This design was run with modified .lib files in place of the original ASAP7 PDK's. Gate delays, capacitances and power were changed (see the excerpt below), so these are not the results of the original ASAP7. The PDK's .lef, .gds and wire RC files are unchanged.

==> src/rtl/mac_seq_ctrl_if.sv <==
// rtl/mac_seq_ctrl_if.sv - operand memory, mac and result handshake bus of the dot-product sequencer
interface mac_seq_ctrl_if #(
    parameter int int_in_p   = 1,
    parameter int frac_in_p  = 11,
    parameter int int_out_p  = 10,
    parameter int frac_out_p = 22,
    parameter int max_len_p  = 1024
);
    localparam int in_w   = int_in_p + frac_in_p;
    localparam int out_w  = int_out_p + frac_out_p;
    localparam int addr_w = $clog2(max_len_p);

    // operand memories (A and B share the address)
    logic              rd_en_o;
    logic [addr_w-1:0] addr_o;
    logic [in_w-1:0]   a_data_i;
    logic [in_w-1:0]   b_data_i;

    // combinational mac
    logic [in_w-1:0]   mac_a_o;
    logic [in_w-1:0]   mac_b_o;
    logic [out_w-1:0]  mac_db_o;
    logic [out_w-1:0]  mac_data_i;

    // result handshake
    logic [out_w-1:0]  data_o;
    logic              valid_o;
    logic              ready_i;

    modport master (
        output rd_en_o, addr_o, mac_a_o, mac_b_o, mac_db_o, data_o, valid_o,
        input  a_data_i, b_data_i, mac_data_i, ready_i
    );

    modport slave (
        input  rd_en_o, addr_o, mac_a_o, mac_b_o, mac_db_o, data_o, valid_o,
        output a_data_i, b_data_i, mac_data_i, ready_i
    );
endinterface

==> src/rtl/mac_seq_ctrl.sv <==
// rtl/mac_seq_ctrl.sv - dot-product sequencer driving an external combinational mac
module mac_seq_ctrl #(
    parameter int int_in_p   = 1,
    parameter int frac_in_p  = 11,
    parameter int int_out_p  = 10,
    parameter int frac_out_p = 22,
    parameter int max_len_p  = 1024,
    localparam int addr_w    = $clog2(max_len_p)
) (
    input  logic            clk_i,
    input  logic            reset_ni,
    input  logic            start_i,
    input  logic [addr_w:0] len_i,
    input  logic            abort_i,
    output logic            ready_o,
    output logic            busy_o,
    mac_seq_ctrl_if.master  bus
);
    localparam int out_w = int_out_p + frac_out_p;
    localparam logic [addr_w:0] max_len_c = (addr_w+1)'(max_len_p);

    typedef enum logic [1:0] {IDLE, RUN, DRAIN, DONE} state_t;

    state_t            state, state_n;
    logic [out_w-1:0]  acc_r;
    logic [addr_w-1:0] cnt;
    logic [addr_w:0]   len_r;
    logic              rd_vld_r;
    logic              accept;
    logic              last_issue;

    // abort wins over a simultaneous start
    assign accept     = start_i && ready_o && !abort_i;
    assign last_issue = (state == RUN) && ({1'b0, cnt} == (len_r - 1'b1));

    // the mac is purely combinational: operands pass through, accumulator feeds back
    assign bus.mac_a_o  = bus.a_data_i;
    assign bus.mac_b_o  = bus.b_data_i;
    assign bus.mac_db_o = acc_r;
    assign bus.data_o   = acc_r;

    // state register
    always_ff @(posedge clk_i or negedge reset_ni) begin
        if (!reset_ni) begin
            state <= IDLE;
        end else begin
            state <= state_n;
        end
    end

    // next-state and state-decoded outputs
    always_comb begin
        state_n     = state;
        ready_o     = 1'b0;
        busy_o      = 1'b0;
        bus.rd_en_o = 1'b0;
        bus.valid_o = 1'b0;
        bus.addr_o  = cnt;
        case (state)
            IDLE: begin
                ready_o = 1'b1;
                if (accept) begin
                    state_n = (len_i == '0) ? DONE : RUN;
                end
            end
            RUN: begin
                busy_o      = 1'b1;
                bus.rd_en_o = 1'b1;
                if (last_issue) begin
                    state_n = DRAIN;
                end
            end
            DRAIN: begin
                // no read issued; the final operand pair lands this cycle
                busy_o  = 1'b1;
                state_n = DONE;
            end
            DONE: begin
                bus.valid_o = 1'b1;
                if (bus.ready_i) begin
                    state_n = IDLE;
                end
            end
            default: state_n = IDLE;
        endcase
        if (abort_i) begin
            state_n = IDLE;
        end
    end

    // address counter, length capture, read-valid pipe and accumulator
    always_ff @(posedge clk_i or negedge reset_ni) begin
        if (!reset_ni) begin
            acc_r    <= '0;
            cnt      <= '0;
            len_r    <= '0;
            rd_vld_r <= 1'b0;
        end else if (abort_i) begin
            // dropping rd_vld_r discards any operand pair still in flight
            acc_r    <= '0;
            cnt      <= '0;
            rd_vld_r <= 1'b0;
        end else begin
            rd_vld_r <= bus.rd_en_o;
            if (accept) begin
                len_r <= (len_i > max_len_c) ? max_len_c : len_i;
                cnt   <= '0;
                acc_r <= '0;
            end else begin
                if (rd_vld_r) begin
                    acc_r <= bus.mac_data_i;
                end
                if (state == RUN) begin
                    cnt <= cnt + 1'b1;
                end
            end
        end
    end
endmodule

==> src/flat_wrapper.sv <==
// flat-port wrapper written by rule: the top's interface ports become plain ports
module mac_seq_ctrl_flat 
#(
    parameter int int_in_p   = 1,
    parameter int frac_in_p  = 11,
    parameter int int_out_p  = 10,
    parameter int frac_out_p = 22,
    parameter int max_len_p  = 1024,
    localparam int addr_w    = $clog2(max_len_p)
)
  (clk_i, reset_ni, start_i, len_i, abort_i, ready_o, busy_o, bus_rd_en_o, bus_addr_o, bus_mac_a_o, bus_mac_b_o, bus_mac_db_o, bus_data_o, bus_valid_o, bus_a_data_i, bus_b_data_i, bus_mac_data_i, bus_ready_i);
  mac_seq_ctrl_if #(.int_in_p(int_in_p), .frac_in_p(frac_in_p), .int_out_p(int_out_p), .frac_out_p(frac_out_p), .max_len_p(max_len_p)) bus_i ();
  input  logic clk_i;
  input  logic reset_ni;
  input  logic start_i;
  input  logic [addr_w:0] len_i;
  input  logic abort_i;
  output logic ready_o;
  output logic busy_o;
  output wire logic [$bits(bus_i.rd_en_o)-1:0] bus_rd_en_o;
  output wire logic [$bits(bus_i.addr_o)-1:0] bus_addr_o;
  output wire logic [$bits(bus_i.mac_a_o)-1:0] bus_mac_a_o;
  output wire logic [$bits(bus_i.mac_b_o)-1:0] bus_mac_b_o;
  output wire logic [$bits(bus_i.mac_db_o)-1:0] bus_mac_db_o;
  output wire logic [$bits(bus_i.data_o)-1:0] bus_data_o;
  output wire logic [$bits(bus_i.valid_o)-1:0] bus_valid_o;
  input wire logic [$bits(bus_i.a_data_i)-1:0] bus_a_data_i;
  input wire logic [$bits(bus_i.b_data_i)-1:0] bus_b_data_i;
  input wire logic [$bits(bus_i.mac_data_i)-1:0] bus_mac_data_i;
  input wire logic [$bits(bus_i.ready_i)-1:0] bus_ready_i;
  assign bus_rd_en_o = bus_i.rd_en_o;
  assign bus_addr_o = bus_i.addr_o;
  assign bus_mac_a_o = bus_i.mac_a_o;
  assign bus_mac_b_o = bus_i.mac_b_o;
  assign bus_mac_db_o = bus_i.mac_db_o;
  assign bus_data_o = bus_i.data_o;
  assign bus_valid_o = bus_i.valid_o;
  assign bus_i.a_data_i = bus_a_data_i;
  assign bus_i.b_data_i = bus_b_data_i;
  assign bus_i.mac_data_i = bus_mac_data_i;
  assign bus_i.ready_i = bus_ready_i;
  mac_seq_ctrl #(.int_in_p(int_in_p), .frac_in_p(frac_in_p), .int_out_p(int_out_p), .frac_out_p(frac_out_p), .max_len_p(max_len_p)) u_core (.clk_i(clk_i), .reset_ni(reset_ni), .start_i(start_i), .len_i(len_i), .abort_i(abort_i), .ready_o(ready_o), .busy_o(busy_o), .bus(bus_i));
endmodule
==> config.mk <==
export PLATFORM = asap7
export DESIGN_NAME = mac_seq_ctrl_flat
export DESIGN_NICKNAME = d
export VERILOG_FILES = /design/src/rtl/mac_seq_ctrl_if.sv /design/src/rtl/mac_seq_ctrl.sv /design/src/flat_wrapper.sv
export SDC_FILE = /design/constraint.sdc
export NUM_CORES = 1
export LEC_CHECK = 0
export BUFFER_PORTS_ARGS = -buffer_cell BUFx2_ASAP7_75t_R
export CORE_UTILIZATION = 35
export CORNER = WC
export DETAILED_ROUTE_END_ITERATION = 10
export GPL_TIMING_DRIVEN = 0
export MAX_ROUTING_LAYER = M5
export PLACE_DENSITY = 0.74
export SYNTH_ARGS = -nofsm -noshare
export SYNTH_HDL_FRONTEND = slang
export SYNTH_SLANG_ARGS = --single-unit
export WC_NLDM_LIB_FILES = /design/modified/asap7sc7p5t_AO_RVT_SS_nldm_211120.lib /design/modified/asap7sc7p5t_INVBUF_RVT_SS_nldm_220122.lib /design/modified/asap7sc7p5t_OA_RVT_SS_nldm_211120.lib /design/modified/asap7sc7p5t_SIMPLE_RVT_SS_nldm_211120.lib /design/modified/asap7sc7p5t_SEQ_RVT_SS_nldm_220123.lib
==> constraint.sdc <==
# times in ps, capacitances in fF
create_clock -name clk_i -period 750 [get_ports clk_i]
set_input_delay 37.5 -clock clk_i [delete_from_list [all_inputs] [get_ports clk_i]]
set_output_delay 37.5 -clock clk_i [all_outputs]
set_load 1 [all_outputs]
==> asap7_excerpts/config.mk <==
# Excerpt of asap7/config.mk
# The design's config.mk overrides what is set with ?=.
export DONT_USE_CELLS          = *x1p*_ASAP7* *xp*_ASAP7*
export DONT_USE_CELLS          += SDF* ICG*
export IO_PLACER_H             ?= M4
export IO_PLACER_V             ?= M5
export MIN_ROUTING_LAYER       ?= M2
export MIN_CLK_ROUTING_LAYER   ?= M4
export MAX_ROUTING_LAYER       ?= M7
==> asap7_excerpts/tech.lef <==
# Excerpt of asap7/lef/asap7_tech_1x_201209.lef
LAYER M2
  TYPE ROUTING ;
  DIRECTION HORIZONTAL ;
  WIDTH 0.018 ;
  PITCH 0.045 0.036 ;
END M2
LAYER M3
  TYPE ROUTING ;
  DIRECTION VERTICAL ;
  PITCH 0.036 ;
  WIDTH 0.018 ;
END M3
LAYER M4
  TYPE ROUTING ;
  DIRECTION HORIZONTAL ;
  PITCH 0.048 ;
  WIDTH 0.024 ;
END M4
LAYER M5
  TYPE ROUTING ;
  DIRECTION VERTICAL ;
  PITCH 0.048 ;
  WIDTH 0.024 ;
END M5
LAYER M6
  TYPE ROUTING ;
  DIRECTION HORIZONTAL ;
  PITCH 0.064 ;
  WIDTH 0.032 ;
END M6
LAYER M7
  TYPE ROUTING ;
  DIRECTION VERTICAL ;
  PITCH 0.064 ;
  WIDTH 0.032 ;
  TYPE ROUTING ;
  DIRECTION VERTICAL ;
END M7
# Excerpt of asap7/lef/asap7sc7p5t_28_R_1x_220121a.lef
SITE asap7sc7p5t
  CLASS CORE ;
  SIZE 0.054 BY 0.270 ;
END asap7sc7p5t
==> asap7_excerpts/setRC.tcl <==
# Excerpt of asap7/setRC.tcl
# kohm/um and fF/um, for estimates until the routed wires are extracted.
set_layer_rc -layer M2 -resistance 4.62311E-02 -capacitance 1.84542E-01
set_layer_rc -layer M3 -resistance 3.63251E-02 -capacitance 1.53955E-01
set_layer_rc -layer M4 -resistance 2.03083E-02 -capacitance 1.89434E-01
set_layer_rc -layer M5 -resistance 1.93005E-02 -capacitance 1.71593E-01
set_layer_rc -layer M6 -resistance 1.18619E-02 -capacitance 1.76146E-01
set_layer_rc -layer M7 -resistance 1.25311E-02 -capacitance 1.47030E-01
set_wire_rc -signal -resistance 3.23151E-02 -capacitance 1.73323E-01
set_wire_rc -clock -resistance 5.13971E-02 -capacitance 1.44549E-01
==> asap7_excerpts/modified/cells.lib <==
/* modified .lib (not the original values) */
/* Excerpt of the modified library that the flow read. Cells: for some kinds of gate, the type with
   the most total area after synthesis (run 1). Some cells of the worst setup path after layout (run
   1) are included. Some of that path's arcs have their delay table, with only the index points near
   the path's slews and loads. Of an arc's conditions, only those that set its delay on the path are
   kept. The other tables are samples, cut to their first index points. Units and nominal
   conditions, the same in each file, are given once. Other cells, attributes and tables are
   omitted. */
/* /design/modified/asap7sc7p5t_AO_RVT_SS_nldm_211120.lib (modified) */
library (asap7sc7p5t_AO_RVT_SS_nldm_211120) {
  delay_model : table_lookup;
  capacitive_load_unit (1,ff);
  leakage_power_unit : "1pW";
  time_unit : "1ps";
  voltage_unit : "1V";
  nom_voltage : 0.63;
  lu_table_template (delay_template_7x7_x1) {
    variable_1 : input_net_transition;
    variable_2 : total_output_net_capacitance;
  }
  cell (AO21x1_ASAP7_75t_R) {
    area : 0.08748;
    leakage_power () {
      value : 2201.89;
    }
    pin (Y) {
      direction : output;
      function : "(A1 * A2) + (B)";
      timing () {
        related_pin : "A1";
        timing_sense : positive_unate;
        timing_type : combinational;
        cell_rise (delay_template_7x7_x1) {
          index_1 ("5, 10");
          index_2 ("0.72, 1.44");
          values ( \
            "24.7757, 30.0478", \
            "26.0436, 31.3188" \
          );
        }
      }
    }
    pin (A1) {
      direction : input;
      capacitance : 0.596827;
    }
    pin (A2) {
      direction : input;
      capacitance : 0.612772;
    }
    pin (B) {
      direction : input;
      capacitance : 0.613804;
    }
  }
}
/* /design/modified/asap7sc7p5t_INVBUF_RVT_SS_nldm_220122.lib (modified) */
library (asap7sc7p5t_INVBUF_RVT_SS_nldm_211120) {
  lu_table_template (delay_template_7x7_x1) {
    variable_1 : input_net_transition;
    variable_2 : total_output_net_capacitance;
  }
  power_lut_template (power_template_7x7_x1) {
    variable_1 : input_transition_time;
    variable_2 : total_output_net_capacitance;
  }
  cell (BUFx2_ASAP7_75t_R) {
    area : 0.0729;
    leakage_power () {
      value : 1885.9;
    }
    pin (Y) {
      direction : output;
      function : "A";
      internal_power () {
        related_pin : "A";
        rise_power (power_template_7x7_x1) {
          index_1 ("5, 10, 20");
          index_2 ("1.44, 2.88, 5.76");
          values ( \
            "0.127349, 0.133149, 0.137688", \
            "0.125588, 0.131194, 0.135782", \
            "0.121715, 0.126465, 0.131309" \
          );
        }
      }
    }
    pin (A) {
      direction : input;
      capacitance : 0.420395;
    }
  }
  cell (BUFx3_ASAP7_75t_R) {
    area : 0.08748;
    pin (Y) {
      direction : output;
      function : "A";
      timing () {
        related_pin : "A";
        timing_sense : positive_unate;
        timing_type : combinational;
        cell_fall (delay_template_7x7_x1) {
          index_1 ("20, 40, 80");
          index_2 ("2.88, 5.76");
          values ( \
            "52.223, 61.0434", \
            "63.0291, 71.8828", \
            "80.0601, 89.3014" \
          );
        }
      }
    }
    pin (A) {
      direction : input;
      capacitance : 0.487797;
    }
  }
  cell (INVx1_ASAP7_75t_R) {
    area : 0.04374;
    leakage_power () {
      value : 912.234;
    }
    pin (Y) {
      direction : output;
      function : "!A";
      timing () {
        related_pin : "A";
        timing_sense : negative_unate;
        timing_type : combinational;
        cell_rise (delay_template_7x7_x1) {
          index_1 ("5, 10");
          index_2 ("0.72, 1.44, 2.88");
          values ( \
            "11.8239, 17.4017, 28.4157", \
            "13.9295, 19.5459, 30.5724" \
          );
        }
      }
    }
    pin (A) {
      direction : input;
      capacitance : 0.584554;
    }
  }
}
/* /design/modified/asap7sc7p5t_OA_RVT_SS_nldm_211120.lib (modified) */
library (asap7sc7p5t_OA_RVT_SS_nldm_211120) {
  lu_table_template (delay_template_7x7_x1) {
    variable_1 : input_net_transition;
    variable_2 : total_output_net_capacitance;
  }
  cell (OA211x2_ASAP7_75t_R) {
    area : 0.11664;
    leakage_power () {
      value : 2267.17;
    }
    pin (Y) {
      direction : output;
      function : "(A1 * B * C) + (A2 * B * C)";
      timing () {
        related_pin : "A1";
        timing_sense : positive_unate;
        timing_type : combinational;
        cell_rise (delay_template_7x7_x1) {
          index_1 ("5, 10");
          index_2 ("1.44, 2.88, 5.76");
          values ( \
            "36.3205, 42.5841, 53.0687", \
            "37.6525, 43.9007, 54.398" \
          );
        }
      }
    }
    pin (A1) {
      direction : input;
      capacitance : 0.475144;
    }
    pin (A2) {
      direction : input;
      capacitance : 0.505473;
    }
    pin (B) {
      direction : input;
      capacitance : 0.383189;
    }
    pin (C) {
      direction : input;
      capacitance : 0.393914;
    }
  }
}
/* /design/modified/asap7sc7p5t_SIMPLE_RVT_SS_nldm_211120.lib (modified) */
library (asap7sc7p5t_SIMPLE_RVT_SS_nldm_211120) {
  lu_table_template (delay_template_7x7_x1) {
    variable_1 : input_net_transition;
    variable_2 : total_output_net_capacitance;
  }
  power_lut_template (power_template_7x7_x1) {
    variable_1 : input_transition_time;
    variable_2 : total_output_net_capacitance;
  }
  cell (AND2x2_ASAP7_75t_R) {
    area : 0.08748;
    leakage_power () {
      value : 2461.72;
    }
    pin (Y) {
      direction : output;
      function : "(A * B)";
      timing () {
        related_pin : "B";
        timing_sense : positive_unate;
        timing_type : combinational;
        cell_rise (delay_template_7x7_x1) {
          index_1 ("20, 40, 80");
          index_2 ("1.44, 2.88, 5.76");
          values ( \
            "34.8341, 40.8406, 51.4566", \
            "41.5038, 47.4858, 58.0785", \
            "51.2707, 57.4293, 68.2252" \
          );
        }
      }
      internal_power () {
        related_pin : "B";
        rise_power (power_template_7x7_x1) {
          index_1 ("5, 10");
          index_2 ("1.44, 2.88, 5.76");
          values ( \
            "0.10969, 0.114469, 0.118714", \
            "0.108349, 0.112811, 0.117172" \
          );
        }
      }
    }
    pin (A) {
      direction : input;
      capacitance : 0.50567;
    }
    pin (B) {
      direction : input;
      capacitance : 0.554138;
    }
  }
  cell (NAND2x1_ASAP7_75t_R) {
    area : 0.08748;
    leakage_power () {
      value : 989.303;
    }
    pin (Y) {
      direction : output;
      function : "(!A) + (!B)";
      timing () {
        related_pin : "A";
        timing_sense : negative_unate;
        timing_type : combinational;
        cell_rise (delay_template_7x7_x1) {
          index_1 ("5, 10");
          index_2 ("0.72, 1.44");
          values ( \
            "22.9462, 30.2222", \
            "25.4667, 32.8051" \
          );
        }
      }
    }
    pin (A) {
      direction : input;
      capacitance : 0.712172;
    }
    pin (B) {
      direction : input;
      capacitance : 0.711822;
    }
  }
  cell (NOR2x1_ASAP7_75t_R) {
    area : 0.08748;
    leakage_power () {
      value : 1650.09;
    }
    pin (Y) {
      direction : output;
      function : "(!A * !B)";
      timing () {
        related_pin : "A";
        timing_sense : negative_unate;
        timing_type : combinational;
        cell_rise (delay_template_7x7_x1) {
          index_1 ("5, 10, 20");
          index_2 ("0.72, 1.44");
          values ( \
            "15.1997, 20.2683", \
            "16.9787, 22.0849", \
            "20.0584, 25.2028" \
          );
        }
      }
    }
    pin (A) {
      direction : input;
      capacitance : 0.855587;
    }
    pin (B) {
      direction : input;
      capacitance : 0.869645;
    }
  }
  cell (OR3x1_ASAP7_75t_R) {
    area : 0.08748;
    leakage_power () {
      value : 1369.98;
    }
    pin (Y) {
      direction : output;
      function : "(A) + (B) + (C)";
      timing () {
        related_pin : "C";
        timing_sense : positive_unate;
        timing_type : combinational;
        cell_fall (delay_template_7x7_x1) {
          index_1 ("40, 80, 160");
          index_2 ("0.72, 1.44, 2.88");
          values ( \
            "87.4326, 97.0828, 112.829", \
            "97.7578, 107.785, 123.914", \
            "111.922, 122.639, 139.592" \
          );
        }
      }
    }
    pin (A) {
      direction : input;
      capacitance : 0.499753;
    }
    pin (B) {
      direction : input;
      capacitance : 0.464922;
    }
    pin (C) {
      direction : input;
      capacitance : 0.465396;
    }
  }
  cell (TIEHIx1_ASAP7_75t_R) {
    area : 0.04374;
    leakage_power () {
      value : 1.38808;
    }
    pin (H) {
      direction : output;
      function : "1";
    }
  }
  cell (XNOR2x1_ASAP7_75t_R) {
    area : 0.17496;
    pin (Y) {
      direction : output;
      function : "(A * B) + (!A * !B)";
      timing () {
        related_pin : "B";
        timing_sense : negative_unate;
        timing_type : combinational;
        when : "!A";
        cell_rise (delay_template_7x7_x1) {
          index_1 ("20, 40, 80");
          index_2 ("0.72, 1.44, 2.88");
          values ( \
            "29.7819, 37.3403, 52.2091", \
            "36.2898, 45.0021, 60.2366", \
            "45.0427, 55.7429, 74.2702" \
          );
        }
      }
    }
    pin (A) {
      direction : input;
      capacitance : 1.47669;
    }
    pin (B) {
      direction : input;
      capacitance : 1.48604;
    }
  }
  cell (XNOR2x2_ASAP7_75t_R) {
    area : 0.16038;
    leakage_power () {
      value : 4132.75;
    }
    pin (Y) {
      direction : output;
      function : "(A * B) + (!A * !B)";
    }
    pin (A) {
      direction : input;
      capacitance : 0.956322;
    }
    pin (B) {
      direction : input;
      capacitance : 0.910318;
    }
  }
}
/* /design/modified/asap7sc7p5t_SEQ_RVT_SS_nldm_220123.lib (modified) */
library (asap7sc7p5t_SEQ_RVT_SS_nldm_220123) {
  lu_table_template (delay_template_7x7) {
    variable_1 : input_net_transition;
    variable_2 : total_output_net_capacitance;
  }
  power_lut_template (passive_power_template_7x1) {
    variable_1 : input_transition_time;
  }
  cell (DFFASRHQNx1_ASAP7_75t_R) {
    area : 0.37908;
    leakage_power () {
      value : 4284.7;
    }
    pin (QN) {
      direction : output;
      function : "IQN";
      timing () {
        related_pin : "CLK";
        timing_sense : non_unate;
        timing_type : rising_edge;
        cell_fall (delay_template_7x7) {
          index_1 ("20, 40, 80, 160");
          index_2 ("0.72, 1.44, 2.88");
          values ( \
            "152.006, 168.557, 193.696", \
            "164.228, 180.777, 205.934", \
            "183.726, 200.339, 225.498", \
            "211.48, 228.066, 253.216" \
          );
        }
      }
    }
    pin (CLK) {
      direction : input;
      capacitance : 0.386244;
      internal_power () {
        when : "(!D * !RESETN * !SETN * !QN)";
        rise_power (passive_power_template_7x1) {
          index_1 ("5, 10, 20");
          values ( \
            "0.271703, 0.269691, 0.266504" \
          );
        }
      }
    }
    pin (D) {
      direction : input;
      capacitance : 0.469752;
    }
    pin (RESETN) {
      direction : input;
      capacitance : 0.626582;
    }
    pin (SETN) {
      direction : input;
      capacitance : 0.913505;
    }
    ff (IQN,IQNN) {
      clear : "!SETN";
      clocked_on : "CLK";
      next_state : "!D";
      preset : "!RESETN";
    }
  }
}
The following results are with the modified .lib, not the original.
# Cells and area after synthesis (run 1), for the excerpt's cell types
[synth_cell_usage]
columns = ["cell_type", "count", "total_area_um2"]
rows = [
  ["DFFASRHQNx1", 56, 21.228],
  ["AND2x2", 72, 6.299],
  ["BUFx2", 68, 4.957],
  ["AO21x1", 40, 3.499],
  ["INVx1", 60, 2.624],
  ["XNOR2x2", 14, 2.245],
  ["OR3x1", 12, 1.050],
  ["NAND2x1", 8, 0.700],
  ["XNOR2x1", 3, 0.525],
  ["NOR2x1", 3, 0.262],
  ["OA211x2", 2, 0.233],
  ["BUFx3", 1, 0.087],
  ["TIEHIx1", 1, 0.044],
  ["other types (14)", 48, 5.322],
  ["all cells", 388, 49.076],
]

# Slew, load and delay along the final worst setup path (run 1)
# Extracted parasitics: loads include the wires, and delays are computed at the effective capacitance, not at the whole load.
[layout_path_start]
path_type = "register to register"
launch_clock_arrival_ps = 134.2
[layout_path_arcs]
columns = ["cell_type", "arc", "edges", "input_wire_delay_ps", "in_slew_ps", "output_load_fF", "cell_delay_ps"]
rows = [
  ["DFFASRHQNx1", "CLK->QN", "rise->fall", 0.0, 64.5, 0.50, 171.1],
  ["BUFx3", "A->Y", "fall->fall", 0.0, 55.6, 3.82, 72.4],
  ["OR4x1", "D->Y", "fall->fall", 0.6, 34.2, 3.34, 141.6],
  ["OR3x1", "A->Y", "fall->fall", 0.5, 90.0, 2.35, 125.2],
  ["OR3x1", "C->Y", "fall->fall", 0.3, 67.4, 1.58, 105.9],
  ["XNOR2x1", "B->Y", "fall->rise", 0.1, 53.2, 0.62, 37.8],
  ["AND2x2", "B->Y", "rise->rise", 0.0, 54.7, 0.72, 42.0],
]
[layout_path_end]
arrival_time_ps = 831.8
required_time_ps = 848.2
path_slack_ps = 16.4

The following results are with the modified .lib, not the original.
==> impl_metrics.yaml, run 1 <==
run_status:
  outcome: "completed"
synthesis:
  ys_seq_area_frac: 0.433
  syn_avg_cell_area_um2: 0.126
  ys_warn_count: 1
  synth_fa_ha_area_frac: 0
  netlist_area_um2: 49.1
  async_flop_share: 1.00
  synthTopCellsByArea: "DFFASRHQNx1 43%, AND2x2 13%, BUFx2 10%, AO21x1 7.1%, INVx1 5.3%"
  synth_cell_types: 27
  synth_top_cell_by_area: "DFFASRHQNx1"
  yosys.area_share.xor_xnor: 0.0728
  synth-simple-area-share: 0.230
  synth_top_area_share: 0.433
  synth_comb_area_leader: "simple AND/OR/NAND/NOR gates"
  synth_ff_type: "DFFASRHQNx1"
  synth-seq-cells: 56
  syn-instance-count: 388
  synth-compound-area-share: 0.106
min_path:
  hp-class: "input pin to flip-flop"
  hold_depth: 5
  min_from: "bus_mac_data_i[6]"
placed_design:
  io_buffers: 149
  place_hpwl_um: 921
  gp_congestion: 0.588
worst_setup_path:
  worstReg2RegStart: "u_core.state[0]"
  worstSetupEndpointType: "flip-flop"
  reg2reg_depth: 6
  critPathKind: "flip-flop to flip-flop"
  crit_fanout: 5
  arrival_ps: 832
  critPathRequiredTime_ps: 848
  setup.worst_path.start: "u_core.state[0]"
  crit_path_start_kind: "flip-flop"
power:
  power_leakage_nw: 1060
  total_power_mw: 0.297
  max-vdd-ir-drop_v: 0.00167
  p_per_area_nw_per_um2: 3960
clocking:
  root_buffer: "BUFx4"
  cts_resized: 0
  worstSkewPairLatency_ps: 135
  clock-sinks: 56
  cts_buffer_depth: 2
  cts_made_buffers: 5
  clkTransAtPathRegs_ps: 65
  htreeDepth: 2
  cts_tree: "built"
detailed_routing:
  drc: 0
  drt-pass1-iter-count: 3
  drt-initial-drc-count: 54
  viasPerCell: 5.48
  drt_wl_total_um: 1240
  wl_per_cell_um: 1.54
  ant_nets: 0
  vias: 4406
layout:
  post-route-util: 0.550
  area_growth_pct: 53.1
  n_antenna_cell: 0
  fill_cells: 691
  fin_nets: 789
  drive_above_1_share: 0.616
die:
  die_w_um: 13.8
  core-area_um2: 137
  io_pins: 174
  fp-row-count: 43
  initial_core_util: 0.359
  dieArea_um2: 192
  die_h_um: 13.8
sta:
  drv_slew: 0
  fin_crit_sh: 0.978
  max_clock_freq_ghz: 1.36
  worst_slew_pin_slew_ps: 164
  fin_crit_ps: 734
  hold_viol_final: 0
  finalSetupTns_ps: 0
  fin_skew_ps: 7.90
  relSlewSlack: 0.487
  rsz0062_at_grt: "true"
  setup-violations-final: 0
global_routing:
  grt_first_pass_wirelength_um: 1960
  grt_max_degree: 21
  grtUsageTotal: 0.102
  grt_overflow_total: 0
  grt_pass1_vias: 4245
flow_run:
  maxCapViolations: 0
==> stage by stage <==
stage | hold slack, ps | worst slack (ps) | std cells | cell area [um2]
after global routing | 7.69 | -7.00 | 804 | 75.1
after detailed placement | 54.3 | -36.5 | 680 | 65.4
after CTS | 12.3 | 5.77 | 798 | 74.6
after floorplan | -12.5 | 21.1 | 443 | 51.5
after global placement | 77.7 | -21.5 | 678 | 64.9
final | 21.0 | 16.4 | 804 | 75.1
==> cell type report <==
class                      count  area, um2  share of cell area
buffer                        69       5.04              0.0671
clock buffer                   8       1.14              0.0151
inverter                      61       2.68              0.0357
multi-input combinational    201       20.1               0.267
sequential                    56       21.2               0.283
tap                           86       2.51              0.0334
tie                           56       2.45              0.0326
timing repair buffer         267       20.0               0.266
==> per-layer routing <==
metal	part of all wire	wire, um	GRT usage
M2	0.36	446	0.167
M5	0.055	68	0.0260
M7	0	0	-
M6	0	0	-
M3	0.48	597	0.165
M4	0.10	125	0.0210
==> path summary, 6_finish.rpt <==
kind                       slack (ps)               endpoint
max                                16   u_core.bus.addr_o[6]
min                                21   u_core.bus.data_o[6]
max reg2reg                        16   u_core.bus.addr_o[6]
min reg2reg                       175  u_core.bus.data_o[30]
max in group asynchronous         620   u_core.bus.addr_o[2]
min in group asynchronous          27  u_core.bus.data_o[14]
==> flip-flops by register name (all words and copies together) (netlist names) <==
| register | count |
|---|---|
| u_core.bus.data_o | 32 |
| u_core.rd_vld_r | 1 |
| u_core.len_r | 11 |
| u_core.bus.addr_o | 10 |
| u_core.state | 2 |
==> synth_stat cells, types with 2 or more instances <==
cell type	n
AND5x1	2
XNOR2x2	14
AND2x2	72
NAND2x1	8
AO21x1	40
AOI21x1	3
AND4x1	4
XNOR2x1	3
AO22x1	4
AND3x1	16
DFFASRHQNx1	56
OR2x2	2
XOR2x2	5
OA211x2	2
BUFx2	68
NOR2x1	3
INVx1	60
OR3x1	12
OR4x1	6
==> power breakdown <==
part / total, mW / internal [mW] / switching (mW) / leakage [nW]
Combinational: 0.158 / 0.0869 / 0.0704 / 920
Clock: 0.0405 / 0.0212 / 0.0193 / 21.0
Sequential: 0.0985 / 0.0879 / 0.0104 / 115
Total: 0.297 / 0.196 / 0.100 / 1060
==> cell families after synthesis <==
family	after synthesis
other	1
flip-flops	56
AND/OR/NAND/NOR	126
buffers and inverters	130
AO/OA/AOI/OAI	53
XOR/XNOR	22
==> worst max-delay path, stage by stage (launching register included) <==
cell and delay (ps):
DFFASRHQNx1 171, BUFx3 72, OR4x1 142, OR3x1 125
OR3x1 106, XNOR2x1 38, AND2x2 42
==> cells in the final DEF, fill, tap and decap left out, drive strengths merged, types with 2 or more instances in the layout <==
| cell | n |
|---|---|
| NOR2 | 3 |
| AND2 | 72 |
| TIEHI | 56 |
| OR3 | 12 |
| AND5 | 2 |
| XNOR2 | 17 |
| AO22 | 4 |
| AO21 | 40 |
| BUF | 344 |
| AND3 | 16 |
| INV | 61 |
| DFFASRHQN | 56 |
| AND4 | 4 |
| NAND2 | 8 |
| OA211 | 2 |
| AOI21 | 3 |
| OR2 | 2 |
| XOR2 | 5 |
| OR4 | 6 |
==> what timing repair did <==
item	in CTS	in global routing
hold endpoints to repair	103	0
pin swaps	1	2
hold buffers	107	0
endpoints found under the setup margin	3	4
setup buffers	3	6
(Power assumes the default switching activity.)
==> run 2, diff against run 1 <==
MAX_ROUTING_LAYER = unset   (was M5)
RECOVER_POWER = 100   (was unset)
The following results are with the modified .lib, not the original.
==> impl_metrics.yaml, run 2 (synthesis results as in run 1) <==
run_status:
  outcome: "completed"
detailed_routing:
  ant_nets: 0
  vias: 4413
  drt-pass1-iter-count: 3
  drt-initial-drc-count: 62
  wl_per_cell_um: 1.54
  drc: 0
  viasPerCell: 5.49
  drt_wl_total_um: 1240
clocking:
  cts_made_buffers: 5
  clkTransAtPathRegs_ps: 64
  root_buffer: "BUFx4"
  cts_buffer_depth: 2
  cts_tree: "built"
  clock-sinks: 56
  cts_resized: 0
  worstSkewPairLatency_ps: 136
  htreeDepth: 2
flow_run:
  maxCapViolations: 0
power:
  p_seq_frac: 0.332
  p_sw_mw: 0.100
  p_sw_frac: 0.337
  p_int_mw: 0.196
  combPwrFrac: 0.532
  power_leakage_nw: 1050
  total_power_mw: 0.297
  p_per_area_nw_per_um2: 3970
  power_frac_clock: 0.137
  max-vdd-ir-drop_v: 0.00167
sta:
  worst_slew_pin_slew_ps: 190
  fin_skew_ps: 8.32
  hold_viol_final: 0
  setup-violations-final: 0
  fin_crit_sh: 0.977
  rsz0062_at_grt: "true"
  finalSetupTns_ps: 0
  whs_ps: 20.7
  relSlewSlack: 0.405
  fin_crit_ps: 733
  max_clock_freq_ghz: 1.36
  drv_slew: 0
  worst_slack_ps: 17.4
global_routing:
  grt_overflow_total: 0
  grtUsageTotal: 0.0778
  grt_pass1_vias: 4293
  grt_max_degree: 21
  grt_first_pass_wirelength_um: 1950
min_path:
  worstHoldEndpoint: "u_core.state[0]"
  hp-class: "input pin to flip-flop"
  hold_depth: 5
  min_from: "bus_ready_i"
worst_setup_path:
  critPathRequiredTime_ps: 849
  cpMostUsedCell: "OR3x1"
  crit_fanout: 5
  slowest_delay_ps: 171
  worstSetupEndpointType: "flip-flop"
  slowest_stage: "DFFASRHQNx1"
  critPathKind: "flip-flop to flip-flop"
  crit_chain: "BUFx3, OR4x1, OR3x1, OR3x1, XNOR2x1, AND2x2"
  rr_endpoint: "u_core.bus.addr_o[6]"
  worstReg2RegStart: "u_core.state[0]"
  r2r_slack_ps: 17
  crit_path_start_kind: "flip-flop"
  reg2reg_depth: 6
  arrival_ps: 831
die:
  initial_core_util: 0.359
  io_pins: 174
  die_h_um: 13.8
  fp-row-count: 43
  die_w_um: 13.8
  core-area_um2: 137
  dieArea_um2: 192
layout:
  final_common_cell: "BUFx2"
  largest_reg_flops: 32
  fin_nets: 789
  area_growth_pct: 52.3
  post-route-util: 0.547
  n_antenna_cell: 0
  drive_above_1_share: 0.616
  mostFrequentLayoutCells: "326 x BUFx2, 72 x AND2x2, 60 x INVx1"
placed_design:
  place_hpwl_um: 921
  pre_cts_ws_ps: -36.4
  io_buffers: 149
  gp_congestion: 0.538
run 2: cell count changes in the layout (fill, tap and decap cells not counted):
cell	delta
BUFx2	+2
BUFx12f	-2
run 2: stage by stage:
stage          instances  cell area (um2)
2_1_floorplan        443             51.5
5_1_grt              804             74.8
3_3_place_gp         678             64.9
6_report             804             74.8
3_5_place_dp         680             65.4
4_1_cts              798             74.6
run 2: final cells by class:
cell class | instances | area, um2
Buffer | 69 | 5.04
Clock buffer | 8 | 1.14
Fill cell | 689 | 61.9
Inverter | 61 | 2.68
Multi-Input combinational cell | 201 | 20.1
Sequential cell | 56 | 21.2
Tap cell | 86 | 2.51
Tie cell | 56 | 2.45
Timing Repair Buffer | 267 | 19.6
run 2: power by group through the flow:
| stage | combinational [mW] | clock [mW] | sequential (mW) |
|---|---|---|---|
| 2_1_floorplan | 0.111 | 0 | 0.0999 |
| 3_3_place_gp | 0.141 | 0 | 0.101 |
| 3_5_place_dp | 0.143 | 0 | 0.101 |
| 4_1_cts | 0.156 | 0.0415 | 0.0984 |
| 5_1_grt | 0.165 | 0.0435 | 0.0994 |
| 6_report | 0.158 | 0.0405 | 0.0985 |
run 2: worst max path at each step:
stage               startpoint              endpoint  slack [ps]  cells after the start
2_1_floorplan  u_core.state[1]  u_core.bus.addr_o[6]          21                      6
3_3_place_gp   u_core.state[1]  u_core.bus.addr_o[9]         -22                      6
3_5_place_dp   u_core.state[1]  u_core.bus.addr_o[9]         -36                      6
4_1_cts        u_core.state[0]  u_core.bus.addr_o[6]           6                      6
5_1_grt        u_core.state[0]  u_core.bus.addr_o[6]          -7                      6
6_report       u_core.state[0]  u_core.bus.addr_o[6]          17                      6
run 2: per-layer routing:
| layer | vias up | wire length, um | track usage |
|---|---|---|---|
| M3 | 307 | 597 | 0.161 |
| M4 | 96 | 138 | 0.0274 |
| M7 | - | 0 | 0 |
| M1 | 1746 | - | - |
| M6 | 0 | 0 | 0 |
| M5 | 0 | 71 | 0.0308 |
| M2 | 2264 | 432 | 0.161 |
run 2: critical path: cells and delay by family (launching register included):
kind | cells | cell delay [ps]
flip-flops | 1 | 171
buffers and inverters | 1 | 72
XOR/XNOR | 1 | 38
AND/OR/NAND/NOR | 4 | 414
run 2: what timing repair did:
item                                    4_1_cts  5_1_grt
hold endpoints to repair                    103        0
hold buffers                                107        0
endpoints found under the setup margin        3        4
pin swaps                                     1        2
setup buffers                                 3        6
==> run 3, diff against run 2 <==
RECOVER_POWER = unset   (was 100)
clock period = 630 ps   (was 750 ps; I/O delays follow)
The following results are with the modified .lib, not the original.
==> impl_metrics.yaml, run 3 (synthesis results as in run 1) <==
clocking:
  worstSkewPairLatency_ps: 136
  root_buffer: "BUFx4"
  cts_buffer_depth: 2
  htreeDepth: 2
  cts_tree: "built"
  cts_made_buffers: 5
  clkTransAtPathRegs_ps: 66
  clock-sinks: 56
layout:
  fin_cells: 821
  mostFrequentLayoutCells: "319 x BUFx2, 72 x AND2x2, 59 x INVx1"
  largest_reg_flops: 32
  area_growth_pct: 56.4
  drive_above_1_share: 0.630
  n_antenna_cell: 0
  final_common_cell: "BUFx2"
  fin_nets: 806
detailed_routing:
  drt-pass1-iter-count: 3
  drt-m2-wl_um: 454
  drt_wl_total_um: 1280
  ant_nets: 0
  dr_wl_m3_um: 619
  drt-initial-drc-count: 54
  vias: 4466
  wl_m4_um: 143
  wl_per_cell_um: 1.56
  drc: 0
  viasPerCell: 5.44
placed_design:
  io_buffers: 149
  pre_cts_ws_ps: -147
  place_hpwl_um: 920
  place_inst: 680
  gp_congestion: 0.539
worst_setup_path:
  arrival_ps: 786
  crit_path_start_kind: "flip-flop"
  crit_fanout: 4
  critPathRequiredTime_ps: 728
  worstSetupEndpointType: "flip-flop"
  critPathKind: "flip-flop to flip-flop"
  rr_endpoint: "u_core.bus.addr_o[6]"
  worstReg2RegStart: "u_core.state[0]"
  r2r_slack_ps: -57
  reg2reg_depth: 5
power:
  p_per_area_nw_per_um2: 4550
  power_leakage_nw: 1090
  total_power_mw: 0.349
  max-vdd-ir-drop_v: 0.00171
sta:
  relSlewSlack: 0.345
  finalSetupTns_ps: -235
  worst_slew_pin_slew_ps: 210
  fin_crit_sh: 1.09
  rsz0062_at_grt: "true"
  fin_crit_ps: 687
  max_clock_freq_ghz: 1.46
  setup-violations-final: 6
  hold_viol_final: 0
  drv_slew: 0
  fin_skew_ps: 8.25
  worst_slack_ps: -57.2
run_status:
  outcome: "finished, violations left"
  violations: "negative setup slack"
die:
  die_w_um: 13.8
  die_h_um: 13.8
  core-area_um2: 137
  io_pins: 174
  fp-row-count: 43
  initial_core_util: 0.359
  dieArea_um2: 192
min_path:
  hp-class: "input pin to flip-flop"
  hold_depth: 5
  worstHoldEndpoint: "u_core.state[0]"
  min_from: "bus_ready_i"
global_routing:
  grt_max_degree: 21
  grt_pass1_vias: 4338
  grtUsageTotal: 0.0803
  grt_first_pass_wirelength_um: 2010
  grt_overflow_total: 0
flow_run:
  maxCapViolations: 0
==> run 3: final cells by class <==
class / instances / area, um2
plain buffers: 68 / 5.09
clock buffers: 6 / 0.627
clock inverters: 2 / 0.160
fillers: 729 / 59.9
inverters: 61 / 2.70
multi-input cells: 201 / 20.3
flip-flops and latches: 56 / 21.2
well taps: 86 / 2.51
tie cells: 56 / 2.45
repair buffers: 285 / 21.7
==> run 3: worst max path at each step <==
stage	from	to	slack [ps]	depth (start not counted)
3_3_place_gp	u_core.state[1]	u_core.bus.addr_o[9]	-134	6
6_report	u_core.state[0]	u_core.bus.addr_o[6]	-57	5
3_5_place_dp	u_core.state[1]	u_core.bus.addr_o[9]	-147	6
4_1_cts	u_core.state[0]	u_core.bus.addr_o[6]	-75	6
2_1_floorplan	u_core.state[1]	u_core.bus.addr_o[6]	-91	6
5_1_grt	u_core.state[1]	u_core.bus.addr_o[6]	-75	6
==> run 3: metal layers <==
layer	up-vias	global-route usage	share of wire
M7	-	0	0
M1	1779	-	-
M5	0	0.0265	0.051
M2	2291	0.168	0.35
M6	0	0	0
M4	88	0.0291	0.11
M3	308	0.168	0.48
==> run 3: worst max-delay path: stages (launching register included) <==
cell	delay (ps)
DFFASRHQNx1	198
OR4x1	145
OR3x1	121
OR3x1	108
XNOR2x1	38
AND2x2	39
==> run 3: power breakdown <==
part | leakage [nW] | switching [mW] | internal (mW)
sequential | 115 | 0.0126 | 0.105
clock | 13.3 | 0.0239 | 0.0134
combinational | 965 | 0.0866 | 0.107
==> run 3: timing repair <==
item / in CTS / in global routing
hold buffers: 105 / 4
setup buffers: 14 / 12
setup endpoints to repair: 40 / 43
resized for setup: 8 / 7
pin swaps: 7 / 10
hold endpoints to repair: 103 / 4
==> run 3: per-stage QoR <==
| step | area [um2] | hold WS (ps) | utilization |
|---|---|---|---|
| 2_1_floorplan | 51.5 | -18.5 | - |
| 3_3_place_gp | 64.9 | 71.8 | 0.475 |
| 3_5_place_dp | 65.4 | 48.4 | 0.479 |
| 4_1_cts | 75.3 | 4.50 | 0.551 |
| 5_1_grt | 76.7 | 0.0618 | 0.562 |
| 6_report | 76.7 | 9.02 | 0.562 |
